===== config.mk =====
export PLATFORM = ihp-sg13g2
export DESIGN_NAME = fpu_mantissa_multiplier
export DESIGN_NICKNAME = d
export VERILOG_FILES = /design/src/rtl/fpu_mantissa_multiplier.sv
export SDC_FILE = /design/constraint.sdc
export NUM_CORES = 1
export LEC_CHECK = 0
export BUFFER_PORTS_ARGS = -buffer_cell sg13g2_buf_2
export CORE_MARGIN = 25
export CORE_UTILIZATION = 36
export CTS_CLUSTER_SIZE = 7
export DETAILED_ROUTE_END_ITERATION = 7
export SYNTH_ARGS = -nofsm -noshare
export SYNTH_HDL_FRONTEND = slang
export SYNTH_SLANG_ARGS = --single-unit

===== constraint.sdc =====
create_clock -name clk -period 3.99 [get_ports clk]
set_input_delay 0.5985 -clock clk [delete_from_list [all_inputs] [get_ports clk]]
set_output_delay 0.5985 -clock clk [all_outputs]
set_load 0.01 [all_outputs]

===== src/rtl/fpu_mantissa_multiplier.sv =====
// Three-stage unsigned 24x24 -> 48-bit significand multiplier for the FP multiply path.
// Two 27x18 multiply-accumulate steps (low then high partial); a tag rides along with each operation.
module fpu_mantissa_multiplier #(
  parameter int TAG_WIDTH = 8
) (
  input  logic                 clk,
  input  logic                 rst,
  input  logic                 in_valid,
  output logic                 in_ready,
  input  logic [23:0]          in_a,
  input  logic [23:0]          in_b,
  input  logic [TAG_WIDTH-1:0] in_tag,
  output logic                 out_valid,
  input  logic                 out_ready,
  output logic [47:0]          out_product,
  output logic                 out_msb,
  output logic [TAG_WIDTH-1:0] out_tag
);

  // Handshake: a transfer happens on a rising edge where valid && ready on that side.
  // The producer holds valid and data until the transfer. in_ready depends only on
  // out_ready and the stage valid bits, never on in_valid.

  logic                 s1_valid;
  logic                 s2_valid;
  logic                 s3_valid;
  logic                 load1;
  logic                 load2;
  logic                 load3;

  logic [23:0]          s1_a;
  logic [23:0]          s1_b;
  logic [TAG_WIDTH-1:0] s1_tag;

  logic [40:0]          s2_p_lo;
  logic [23:0]          s2_a;
  logic [6:0]           s2_b_hi;
  logic [TAG_WIDTH-1:0] s2_tag;

  logic [47:0]          s3_product;
  logic [TAG_WIDTH-1:0] s3_tag;

  logic [40:0]          p_lo_next;
  logic [30:0]          p_hi_next;

  // A stage advances when it is empty or its successor is advancing (bubble collapse).
  always_comb begin
    load3 = !s3_valid || out_ready;
    load2 = !s2_valid || load3;
    load1 = !s1_valid || load2;
  end

  assign in_ready = load1;

  // Both MAC operands are zero-extended, so the signed 27x18 DSP products are
  // exactly the unsigned products written here.
  assign p_lo_next = {17'b0, s1_a} * {24'b0, s1_b[16:0]};
  // The high step's true value is floor(a*b / 2^17) < 2^31, so 31 bits hold it exactly.
  assign p_hi_next = ({7'b0, s2_a} * {24'b0, s2_b_hi}) + {7'b0, s2_p_lo[40:17]};

  always_ff @(posedge clk) begin
    if (rst) begin
      s1_valid <= 1'b0;
      s2_valid <= 1'b0;
      s3_valid <= 1'b0;
    end else begin
      if (load1) s1_valid <= in_valid;
      if (load2) s2_valid <= s1_valid;
      if (load3) s3_valid <= s2_valid;
    end
  end

  // Data registers are left unreset; they only matter under their stage's valid bit.
  always_ff @(posedge clk) begin
    if (load1) begin
      s1_a   <= in_a;
      s1_b   <= in_b;
      s1_tag <= in_tag;
    end
    if (load2) begin
      s2_p_lo <= p_lo_next;
      s2_a    <= s1_a;
      s2_b_hi <= s1_b[23:17];
      s2_tag  <= s1_tag;
    end
    if (load3) begin
      s3_product <= {p_hi_next, s2_p_lo[16:0]};
      s3_tag     <= s2_tag;
    end
  end

  assign out_valid   = s3_valid;
  assign out_product = s3_product;
  assign out_msb     = s3_product[47];
  assign out_tag     = s3_tag;

endmodule


Yosys cells after proc, flatten, opt, wreduce, memory -nomap -nowiden:

Cells that the tools add are included.

* register bits after elaboration: 195
* word-level logic and storage cells: 21
* bits of input ports: 60

* reduce and logical (&&, ||, !) cells: 6
* multiply operators: 2
* add/subtract/negate cells: 1

Operator list (number)
* multiplier 24 x 17 -> 41 bit: 1
* adder 31 x 24 -> 31 bit: 1
* multiplier 24 x 7 -> 31 bit: 1
* logical NOT 1 bit: 3
* logical OR 1 bit: 3

Depth between registers and ports, before layout:

Gate-level depths: netlist (run 1).

* depth in word-level cells: 4
* mapped depth: 36

Least setup slack after synthesis (run 1):

Ideal clock, no wire load.

* path kind: reg-to-reg
* start: register s1_a[1]
* end: register s2_p_lo[40]
* required time: 3870 ps
* library setup time: 120 ps
* slack: 206 ps
* data arrival time: 3664 ps
* stages on the path, launching flop included: 35
* period minus slack after synthesis: 3784 ps
* cell sequence: dfrbpq_1 buf_4 and2_1 buf_1 and3_1 buf_1 xor2_1 xnor2_1 xor2_1 xnor2_1 xnor2_1 buf_2 xnor2_1 xor2_1 o21ai_1 and4_1 buf_1 xnor2_1 nand4_1 nand3_1 buf_4 nand3_1 and2_1 a22oi_1 buf_8 nor2_2 o21ai_1 a21oi_2 buf_8 a22oi_1 nand3_1 a21oi_2 o21ai_1 o21ai_1 nor2b_2

* cells in the longest elaborated chain, start to end: 1

Ends and longest elaborated chain
* from (decl): RTL line 31 `logic [23:0] s1_a;`
* from (signal assigned): RTL line 76 `s1_a <= in_a;`
* multiplier 24 x 17 -> 41 bit: RTL line 57 `assign p_lo_next = {17'b0, s1_a} * {24'b0, s1_b[16:0]};`
* to (signal assigned): RTL line 81 `s2_p_lo <= p_lo_next;`
* to (decl): RTL line 35 `logic [40:0] s2_p_lo;`

No other way between the ends.
A chain may end at the register's enable or synchronous reset.

Final worst setup path (run 1):

* start: register s1_b[6]
* end: register s2_p_lo[39]

* cells in the longest elaborated chain, start to end: 1

Ends and longest elaborated chain
* from (decl): RTL line 32 `logic [23:0] s1_b;`
* from (signal assigned): RTL line 77 `s1_b <= in_b;`
* multiplier 24 x 17 -> 41 bit: RTL line 57

No other way between the ends.

==> summary.txt, run 1 <==
Setup path
  – Crit-path slowest cell: a221oi_1
  – Critical Path Max Stage Delay: 0.22 ns
  – WS Path Type: reg2reg
  – Crit path launch: s1_b[6]
  – Worst-path maximum fanout: 7
  – Worst reg2reg startpoint: s1_b[6]
  – WP data required: 4.18 ns
  – Most frequent cell on the critical path: buf_1
  – Endpoint type of the worst setup path: flop
  – CP startpoint kind: flop
  – Crit path DAT: 4.33 ns

Worst hold path
  – Worst hold path type: reg2reg
  – Min-delay src: out_product[25]

Final layout
  – Area Growth Syn to Fin: 15.6%
  – Final core area utilization: 42.1%
  – Share of cells above drive strength 1: 7.48%
  – Final #Nets: 6274
  – Final instance area: 70600 um^2
  – Number of diodes: 0

Timing
  – Fin crit period: 4.14 ns
  – Clock Skews: 0.00852 ns
  – Setup violators final: 9
  – Final worst setup slack: -0.154 ns
  – Max-Slew Margin vs Limit: 73.9%
  – Max-fanout violation count: 1
  – RSZ-0062 raised after global routing: true
  – Period Utilization, post-route: 104%
  – Worst-Margin Slew: 0.655 ns
  – F_max: 0.241 GHz
  – Max Slew Vio Count: 0
  – Hold Fails Final Rpt: 0

Floorplan
  – Effective utilization at floorplan: 36.4%
  – Die ar.: 213000 um^2
  – Well tap count: 0
  – Io pins: 119
  – Die extent in y: 462 um
  – Core area: 168000 um^2
  – Std cell rows: 108
  – Die Wd: 462 um

Detailed routing
  – Via Count: 34997
  – Pre-antenna DRT Iters: 5
  – Vias per cell: 5.63
  – Post-DRT Antenna Nets: 0
  – Drt drc: 0
  – DR iter-0 viols: 1856
  – Routed wire length: 132 mm
  – Routed WL per cell: 21.3 um

Synth
  – Yosys reg bits: 195
  – YS warnings: 1
  – XOR/XNOR Fraction of Synth Area: 23.7%
  – Mapped Area: 61100 um^2
  – Largest cells by area after synthesis: xnor2_1, dfrbpq_1, nand2_1
  – Multiplexer area fraction after synthesis: 4.04%
  – Most common cell in the netlist: nand2_1
  – Main combinational cell family by area after synthesis: simple AND/OR/NAND/NOR gates
  – Mapped Cells: 5133
  – Register area share after synthesis: 15.6%
  – Simple-Gate Fraction of Synth Area: 29.4%
  – Synth top area share: 18.3%
  – Synth cell count leaders: nand2_1, xnor2_1, o21ai_1, nor2_1, buf_1
  – Yosys cell types: 39
  – Ys flop type: dfrbpq_1
  – Complex-gate fraction of the synthesized area: 16.7%
  – Mapped Avg Cell Area: 11.9 um^2
  – Largest area contributor in the netlist: xnor2_1

Pwr
  – Sequential Power Share: 17.0%
  – Pwr Density: 339 nW/um^2
  – Clock Power Share: 10.7%
  – Worst vdd ir: 0.0199 V
  – Int Power: 13.9 mW
  – Sw frac: 42.1%
  – Net Sw Power: 10.1 mW
  – Leakage: 6410 nW
  – Logic pwr share: 72.2%
  – Tot Pwr: 23.9 mW

Clocking
  – Number of clock sinks: 195
  – Clock root cell: buf_16
  – Clk slew on worst S/H paths: 0.02 ns
  – Clock buffer count from CTS: 49
  – Hold-fix buffer count after cts: 0
  – CTS tree: built
  – H-tree Lvls: 5
  – CTS max path bufs: 3
  – Worst-skew pair later-pin latency: 0.32 ns

GRT
  – Metal2 usage: 18.4%
  – Total track usage: 7.80%
  – First-pass GRT wire length: 207 mm
  – Antenna violations before repair: 1
  – Grt total ovfl: 0
  – Vias in the first global route: 33529
  – Metal4 usage: 0.0309%
  – Largest net degree at the start of global routing: 17
  – Gr busiest metal: Metal2
  – Metal3 usage: 13.2%

Run status
  – Outcome: finished with violations
  – Violated checks: max-fanout violations, negative setup slack

Placed design
  – Final GP Congestion: 0.480
  – IO Port Bufs: 118
  – Dpl hpwl: 112 mm
  – DP Area: 67400 um^2

Job
  – Max-Cap Viols: 0
[power by group through the flow]
| stage | logic (mW) | clock network [mW] | registers [mW] |
|---|---|---|---|
| after detailed placement | 16.8 | 0 | 4.10 |
| after floorplan | 12.9 | 0 | 3.98 |
| after global placement | 16.4 | 0 | 4.09 |
| final | 17.3 | 2.57 | 4.08 |
| after CTS | 17.0 | 2.62 | 4.09 |
| after global routing | 19.3 | 2.71 | 4.13 |
[layout make-up]
type	count	area (um^2)
inverters	115	628
clock buffers	49	2220
repair buffers	1349	11400
flip-flops and latches	195	9580
fillers	10849	97300
tie cells	195	1420
clock inverters	3	16.3
multi-input cells	4309	45300
[routing by layer]
metal   up-vias  wire (um)
Metal4        4       4780
Metal1    18966          -
Metal3      752      60000
Metal2    15275      67300
Metal5        -         44
[cell families (layout without fill, tap and decap cells)]
group,count (synthesis),in the layout
buf+inv,628,1516
xor+xnor,999,999
simple gates,2143,2143
other cells,1,195
flops,195,195
mux,136,136
compound gates,1031,1031
[repair_timing]
action	4_1_cts	5_1_grt
pin swaps	40	139
setup buffers	18	70
endpoints found under the setup margin	11	22
gates resized for setup	17	90
[critical path: cells and delay by family, from the launching register on]
family                 cells  cell delay, ns
flip-flops                 1            0.18
AND/OR/NAND/NOR            8            0.96
AO/OA/AOI/OAI             12            1.37
buffers and inverters      8            0.83
multiplexers               1            0.13
XOR/XNOR                   4            0.53
[placed cells by master (no fill, tap or decap), drive strengths merged]
cell	netlist	routed
or2	150	150
mux2	136	136
a21o	101	101
and3	27	27
nand4	102	102
a221oi	47	47
nand2b	101	101
nand2	889	889
xnor2	769	769
xor2	230	230
buf	513	1398
nor2b	84	84
or3	37	37
o21ai	483	483
tiehi	1	195
and4	19	19
and2	180	180
nand3b	19	19
dfrbpq	195	195
a21oi	295	295
nor4	18	18
or4	9	9
nor3	55	55
inv	115	118
a22oi	105	105
nand3	110	110
nor2	343	343
[stage by stage]
| step | hold WS [ns] | setup TNS, ns | cells | setup slack (ns) |
|---|---|---|---|---|
| finish | 0.276 | -0.807 | 6215 | -0.154 |
| floorplan | 0.262 | 0 | 5327 | 0.206 |
| detailed placement | 0.276 | -1.97 | 6076 | -0.301 |
| global placement | 0.272 | -1.28 | 6076 | -0.253 |
| CTS | 0.282 | -0.697 | 6146 | -0.140 |
| global route | 0.296 | -5.54 | 6215 | -0.534 |
[sequential cells by signal (all words and copies together) (netlist names), 8 cells and up]
register / count
out_tag: 8
out_product: 48
s2_tag: 8
s1_tag: 8
s2_a: 24
s1_a: 24
s1_b: 24
s2_p_lo: 41
[worst paths after layout]
kind,slack (ns),to,depth (start not counted)
max,-0.15,s2_p_lo[39],33
min,0.28,out_product[25],2
max reg2reg,-0.15,s2_p_lo[39],33
min reg2reg,0.28,out_product[25],2
(Power assumes the default switching activity.)
==> run 2, diff against run 1 <==
--- a/config.mk
+++ b/config.mk
@@ -10,6 +10,7 @@
 export CORE_UTILIZATION = 36
 export CTS_CLUSTER_SIZE = 7
 export DETAILED_ROUTE_END_ITERATION = 7
+export REMOVE_ABC_BUFFERS = 1
 export SYNTH_ARGS = -nofsm -noshare
 export SYNTH_HDL_FRONTEND = slang
 export SYNTH_SLANG_ARGS = --single-unit
==> run 2 against run 1 <==
  * The run still ends with max-fanout violations, negative setup slack unresolved
  * Clock power about the same
  * Sequential power about the same
  * Utilization increased by 0.63 points
  * Largest power group unchanged
  * Wire length increased by 0.96%
  * Global-route usage about the same
  * Combinational power increased by 6%
==> summary.txt, run 2 (synthesis results as in run 1) <==
Final layout
  – Final #Nets: 6314
  – Commonest cells after routing, fill and taps aside: buf_1, nand2_1, xnor2_1
  – Area Growth Syn to Fin: 17.3%
  – # fillers: 10603
  – Largest register FFs: 48
  – Number of diodes: 0
  – Fin cells: 6255
  – Commonest non-fill, non-tap cell in the layout: buf_1
  – Share of cells above drive strength 1: 9.02%

Setup path
  – WS Path Type: reg2reg
  – Endpoint type of the worst setup path: flop
  – Worst reg2reg startpoint: s1_b[10]
  – Crit-path leading delay family: compound AO/OA/AOI/OAI gates
  – WP data required: 4.18 ns
  – Critical Path Max Stage Delay: 0.19 ns
  – Worst R2R Path Depth: 35
  – R2r setup slk: -0.11 ns
  – Crit-path slowest cell: dfrbpq_2
  – Crit path DAT: 4.29 ns
  – Most frequent cell on the critical path: buf_1
  – FF-to-FF End: s2_p_lo[39]
  – CP startpoint kind: flop
  – Worst Setup EP: s2_p_lo[39]
  – Crit path launch: s1_b[10]
  – Critical path depth: 35
  – CP Buf/Inv Count: 12
  – Worst-path maximum fanout: 7

Floorplan
  – Effective utilization at floorplan: 36.4%
  – Core area: 168000 um^2
  – Die extent in y: 462 um
  – Io pins: 119
  – Die Wd: 462 um
  – Well tap count: 0
  – Die ar.: 213000 um^2
  – Std cell rows: 108

Placed design
  – Dpl hpwl: 110 mm
  – Final GP Congestion: 0.466
  – Dpl cells: 5971
  – IO Port Bufs: 118

Clocking
  – CTS tree: built
  – CTS max path bufs: 3
  – H-tree Lvls: 5
  – Clock buffer count from CTS: 49
  – Clock root cell: buf_16
  – Clk slew on worst S/H paths: 0.02 ns
  – Worst-skew pair later-pin latency: 0.31 ns
  – Number of clock sinks: 195

Detailed routing
  – DR iter-0 viols: 1790
  – Routed WL per cell: 21.3 um
  – Drt drc: 0
  – Routed wire length: 133 mm
  – Via Count: 35355
  – Post-DRT Antenna Nets: 0
  – Pre-antenna DRT Iters: 5
  – Vias per cell: 5.65
  – Metal2 wire length: 70.1 mm
  – Routed Metal3 length: 57.9 mm
  – Metal4 wire length: 5.36 mm

Pwr
  – Int Power: 14.3 mW
  – Worst vdd ir: 0.0233 V
  – Tot Pwr: 25.1 mW
  – Net Sw Power: 10.8 mW
  – Sequential Power Share: 16.3%
  – Pwr Density: 350 nW/um^2
  – Logic pwr share: 73.4%
  – Leakage: 6410 nW
  – Clock Power Share: 10.2%
  – Sw frac: 43.1%

Timing
  – Worst-Margin Slew: 0.480 ns
  – Max-fanout violation count: 1
  – Setup violators final: 8
  – Max-Slew Margin vs Limit: 80.8%
  – Final worst setup slack: -0.114 ns
  – Max Slew Vio Count: 0
  – Fin crit period: 4.10 ns
  – F_max: 0.244 GHz
  – Clock Skews: 0.0146 ns
  – Period Utilization, post-route: 103%
  – RSZ-0062 raised after global routing: true
  – Hold Fails Final Rpt: 0

GRT
  – Metal3 usage: 12.7%
  – Gr busiest metal: Metal2
  – First-pass GRT wire length: 207 mm
  – Metal4 usage: 0.0193%
  – Largest net degree at the start of global routing: 17
  – Metal2 usage: 19.0%
  – Vias in the first global route: 33607
  – Total track usage: 7.79%
  – Antenna violations before repair: 0
  – Grt total ovfl: 0

Job
  – Max-Cap Viols: 0

Worst hold path
  – Worst hold path type: reg2reg

Run status
  – Violated checks: max-fanout violations, negative setup slack
  – Outcome: finished with violations
==> run 2: area by class of cell <==
cell class | instances | area [um^2] | area share (%)
Timing Repair Buffer | 1389 | 12300 | 17.2
Sequential cell | 195 | 9610 | 13.4
Inverter | 115 | 628 | 0.876
Clock inverter | 3 | 16.3 | 0.0228
Multi-Input combinational cell | 4309 | 45500 | 63.4
Tie cell | 195 | 1420 | 1.97
Clock buffer | 49 | 2220 | 3.10
==> run 2: routing by layer <==
metal	vias to the layer above	share of wire, %
Metal5	-	0.014
Metal4	7	4.0
Metal3	878	43
Metal2	15432	53
Metal1	19038	-
==> run 2: stage by stage <==
step	instance area, um^2	worst slack (ns)	utilization, %	hold WS (ns)	TNS, ns
after floorplan	56700	-0.971	-	0.262	-67.65
after global placement	67000	-0.169	39.9	0.272	-0.700
after detailed placement	67000	-0.201	39.9	0.276	-1.19
after CTS	70300	-0.0147	41.9	0.284	-0.0344
after global routing	71700	-0.482	42.7	0.296	-5.31
final	71700	-0.114	42.7	0.277	-0.535
==> run 2: worst min-delay path, stage by stage, from the launching register on <==
cell and delay [ns]:
dfrbpq_1 0.17, nand2_1 0.03, o21ai_1 0.04
==> run 2: worst min path at each step <==
stage / start / endpoint / slack (ns) / depth (start not counted)
2_1_floorplan: s2_p_lo[2] / s2_p_lo[2] / 0.26 / 2
4_1_cts: out_product[23] / out_product[23] / 0.28 / 2
5_1_grt: s2_p_lo[11] / s2_p_lo[11] / 0.30 / 2
6_report: out_product[18] / out_product[18] / 0.28 / 2
3_5_place_dp: out_product[23] / out_product[23] / 0.28 / 2
3_3_place_gp: out_product[39] / out_product[39] / 0.27 / 2
==> run 2: timing repair <==
action                                  4_1_cts  5_1_grt
gates resized for setup                      65      107
pin swaps                                   129      204
hold buffers                                  0        0
endpoints found under the hold margin         0        0
endpoints found under the setup margin       11       25
setup buffers                               109      130
==> run 2: power by group through the flow <==
stage	Combinational [mW]	Clock [mW]	Sequential, mW
floorplan	11.8	0	4.13
global placement	16.6	0	4.09
detailed placement	17.0	0	4.11
CTS	17.7	2.61	4.09
global route	20.4	2.70	4.14
finish	18.4	2.57	4.09
==> run 3, diff against run 2 <==
--- a/config.mk
+++ b/config.mk
@@ -6,10 +6,13 @@
 export NUM_CORES = 1
 export LEC_CHECK = 0
 export BUFFER_PORTS_ARGS = -buffer_cell sg13g2_buf_2
+export CELL_PAD_IN_SITES_DETAIL_PLACEMENT = 2
+export CELL_PAD_IN_SITES_GLOBAL_PLACEMENT = 2
 export CORE_MARGIN = 25
 export CORE_UTILIZATION = 36
 export CTS_CLUSTER_SIZE = 7
 export DETAILED_ROUTE_END_ITERATION = 7
+export PLACE_DENSITY_LB_ADDON = 0.1
 export REMOVE_ABC_BUFFERS = 1
 export SYNTH_ARGS = -nofsm -noshare
 export SYNTH_HDL_FRONTEND = slang
==> run 3 against run 2 <==
  * The run still ends with max-fanout violations, negative setup slack unresolved
  * Sequential power about the same
  * Cell count up 8.4%
  * Via count up 7.3%
  * Combinational power up 17%
  * Clock skew up 0.011 ns
  * Critical path depth up 3
  * Worst hold slack better by 0.0027 ns
  * First-iteration DRC count down 8.4%
==> summary.txt, run 3 (synthesis results as in run 1) <==
Detailed routing
  – Metal2 wire length: 102 mm
  – Drt drc: 0
  – Pre-antenna DRT Iters: 4
  – Metal4 wire length: 3.20 mm
  – Routed Metal3 length: 80.9 mm
  – Routed WL per cell: 27.5 um
  – Vias per cell: 5.60
  – Routed wire length: 186 mm
  – DR iter-0 viols: 1639
  – Post-DRT Antenna Nets: 0
  – Via Count: 37952

Timing
  – F_max: 0.223 GHz
  – Fin crit period: 4.49 ns
  – Setup violators final: 19
  – Worst-Margin Slew: 0.434 ns
  – Final worst setup slack: -0.500 ns
  – Max Slew Vio Count: 0
  – Clock Skews: 0.0254 ns
  – Max-fanout violation count: 1
  – Max-Slew Margin vs Limit: 82.7%
  – RSZ-0062 raised after global routing: true
  – Period Utilization, post-route: 113%
  – Hold Fails Final Rpt: 0
  – Fin Setup TNS: -4.67 ns

Floorplan
  – Well tap count: 0
  – Core area: 168000 um^2
  – Die ar.: 213000 um^2
  – Die extent in y: 462 um
  – Die Wd: 462 um
  – Effective utilization at floorplan: 36.4%
  – Io pins: 119
  – Std cell rows: 108

Setup path
  – WS Path Type: reg2reg
  – Most frequent cell on the critical path: xnor2_1
  – Crit-path leading delay family: buffers and inverters
  – CP Buf/Inv Count: 12
  – Worst-path maximum fanout: 6
  – Crit-path slowest cell: dfrbpq_2
  – WP data required: 4.18 ns
  – Endpoint type of the worst setup path: flop
  – CP startpoint kind: flop
  – Critical Path Max Stage Delay: 0.20 ns
  – Crit path DAT: 4.68 ns

Clocking
  – CTS tree: built
  – Worst-skew pair later-pin latency: 0.33 ns
  – Clock root cell: buf_16
  – Clock buffer count from CTS: 49
  – Number of clock sinks: 195
  – H-tree Lvls: 5
  – Clk slew on worst S/H paths: 0.02 ns
  – CTS max path bufs: 3

Pwr
  – Int Power: 15.7 mW
  – Clock Power Share: 9.3%
  – Worst vdd ir: 0.0256 V
  – Net Sw Power: 12.5 mW
  – Sequential Power Share: 14.4%
  – Leakage: 5940 nW
  – Sw frac: 44.4%
  – Logic pwr share: 76.2%
  – Pwr Density: 367 nW/um^2

Placed design
  – DP Area: 70600 um^2
  – Dpl cells: 6399
  – IO Port Bufs: 118
  – Final GP Congestion: 0.475
  – Dpl hpwl: 148 mm
  – Place WS: -0.422 ns

Final layout
  – Fin cells: 6780
  – Commonest non-fill, non-tap cell in the layout: buf_1
  – Share of cells above drive strength 1: 10.9%
  – Area Growth Syn to Fin: 25.8%
  – Final instance area: 76900 um^2
  – Commonest cells after routing, fill and taps aside: buf_1, nand2_1, xnor2_1
  – Largest register FFs: 48
  – Number of diodes: 0
  – Final #Nets: 6839

GRT
  – Vias in the first global route: 40849
  – Total track usage: 10.8%
  – Grt total ovfl: 0
  – Largest net degree at the start of global routing: 17
  – Antenna violations before repair: 2
  – First-pass GRT wire length: 282 mm

Worst hold path
  – Worst hold path type: reg2reg

Job
  – Max-Cap Viols: 0

Run status
  – Violated checks: max-fanout violations, negative setup slack
  – Outcome: finished with violations
==> run 3: cell count changes in the layout (fill, tap and decap cells not counted), sizes merged <==
cell	previous run	this run
buf	1438	1963
==> run 3: metal layers <==
metal	share of wire (%)	vias up	global-route usage, %
Metal5	0	-	0.0456
Metal4	1.7	2	0.135
Metal3	43	421	17.5
Metal2	55	17397	26.5
Metal1	-	20132	-
==> run 3: timing repair <==
action / 4_1_cts / 5_1_grt
setup buffers: 249 / 156
pin swaps: 245 / 246
endpoints found under the setup margin: 19 / 32
resized for setup: 160 / 146
hold buffers: 0 / 0
==> run 3: layout make-up <==
class	instances	area (um^2)
clock buffer	49	2220
sequential	195	9600
multi-input combinational	4309	45700
timing repair buffer	1914	17200
clock inverter	3	16.3
inverter	115	626
fill	11993	91100
tie	195	1420
==> run 3: final timing paths <==
check / to / cells past startpoint / startpoint / slack [ns]
setup / recovery: s2_p_lo[39] / 38 / s1_b[13] / -0.50
hold / removal: out_product[46] / 2 / out_product[46] / 0.28
hold reg to reg: out_product[46] / 2 / out_product[46] / 0.28
setup reg to reg: s2_p_lo[39] / 38 / s1_b[13] / -0.50
==> run 3: worst register-to-register path, delay by kind of cell, from the launching register on <==
family / cells / stage delay (ns)
and+or+nand+nor: 9 / 0.84
buffers and inverters: 12 / 1.27
xor gates and xnor gates: 7 / 0.99
AOI/OAI and AO/OA: 10 / 1.08
DFF: 1 / 0.20
==> run 3: through the flow <==
| step | power, mW | util (%) | hold slack, ns |
|---|---|---|---|
| floorplan | 16.0 | - | 0.262 |
| global placement | 22.0 | 42.0 | 0.271 |
| detailed placement | 22.7 | 42.0 | 0.278 |
| CTS | 27.2 | 45.0 | 0.285 |
| global route | 30.8 | 45.8 | 0.267 |
| finish | 28.2 | 45.8 | 0.280 |
==> run 3: power by group through the flow <==
stage | clock network (mW) | registers, mW | logic, mW
after floorplan | 0 | 4.13 | 11.8
after global placement | 0 | 4.08 | 17.9
after detailed placement | 0 | 4.09 | 18.6
after CTS | 2.67 | 4.08 | 20.4
after global routing | 2.77 | 4.13 | 23.9
final | 2.63 | 4.07 | 21.5
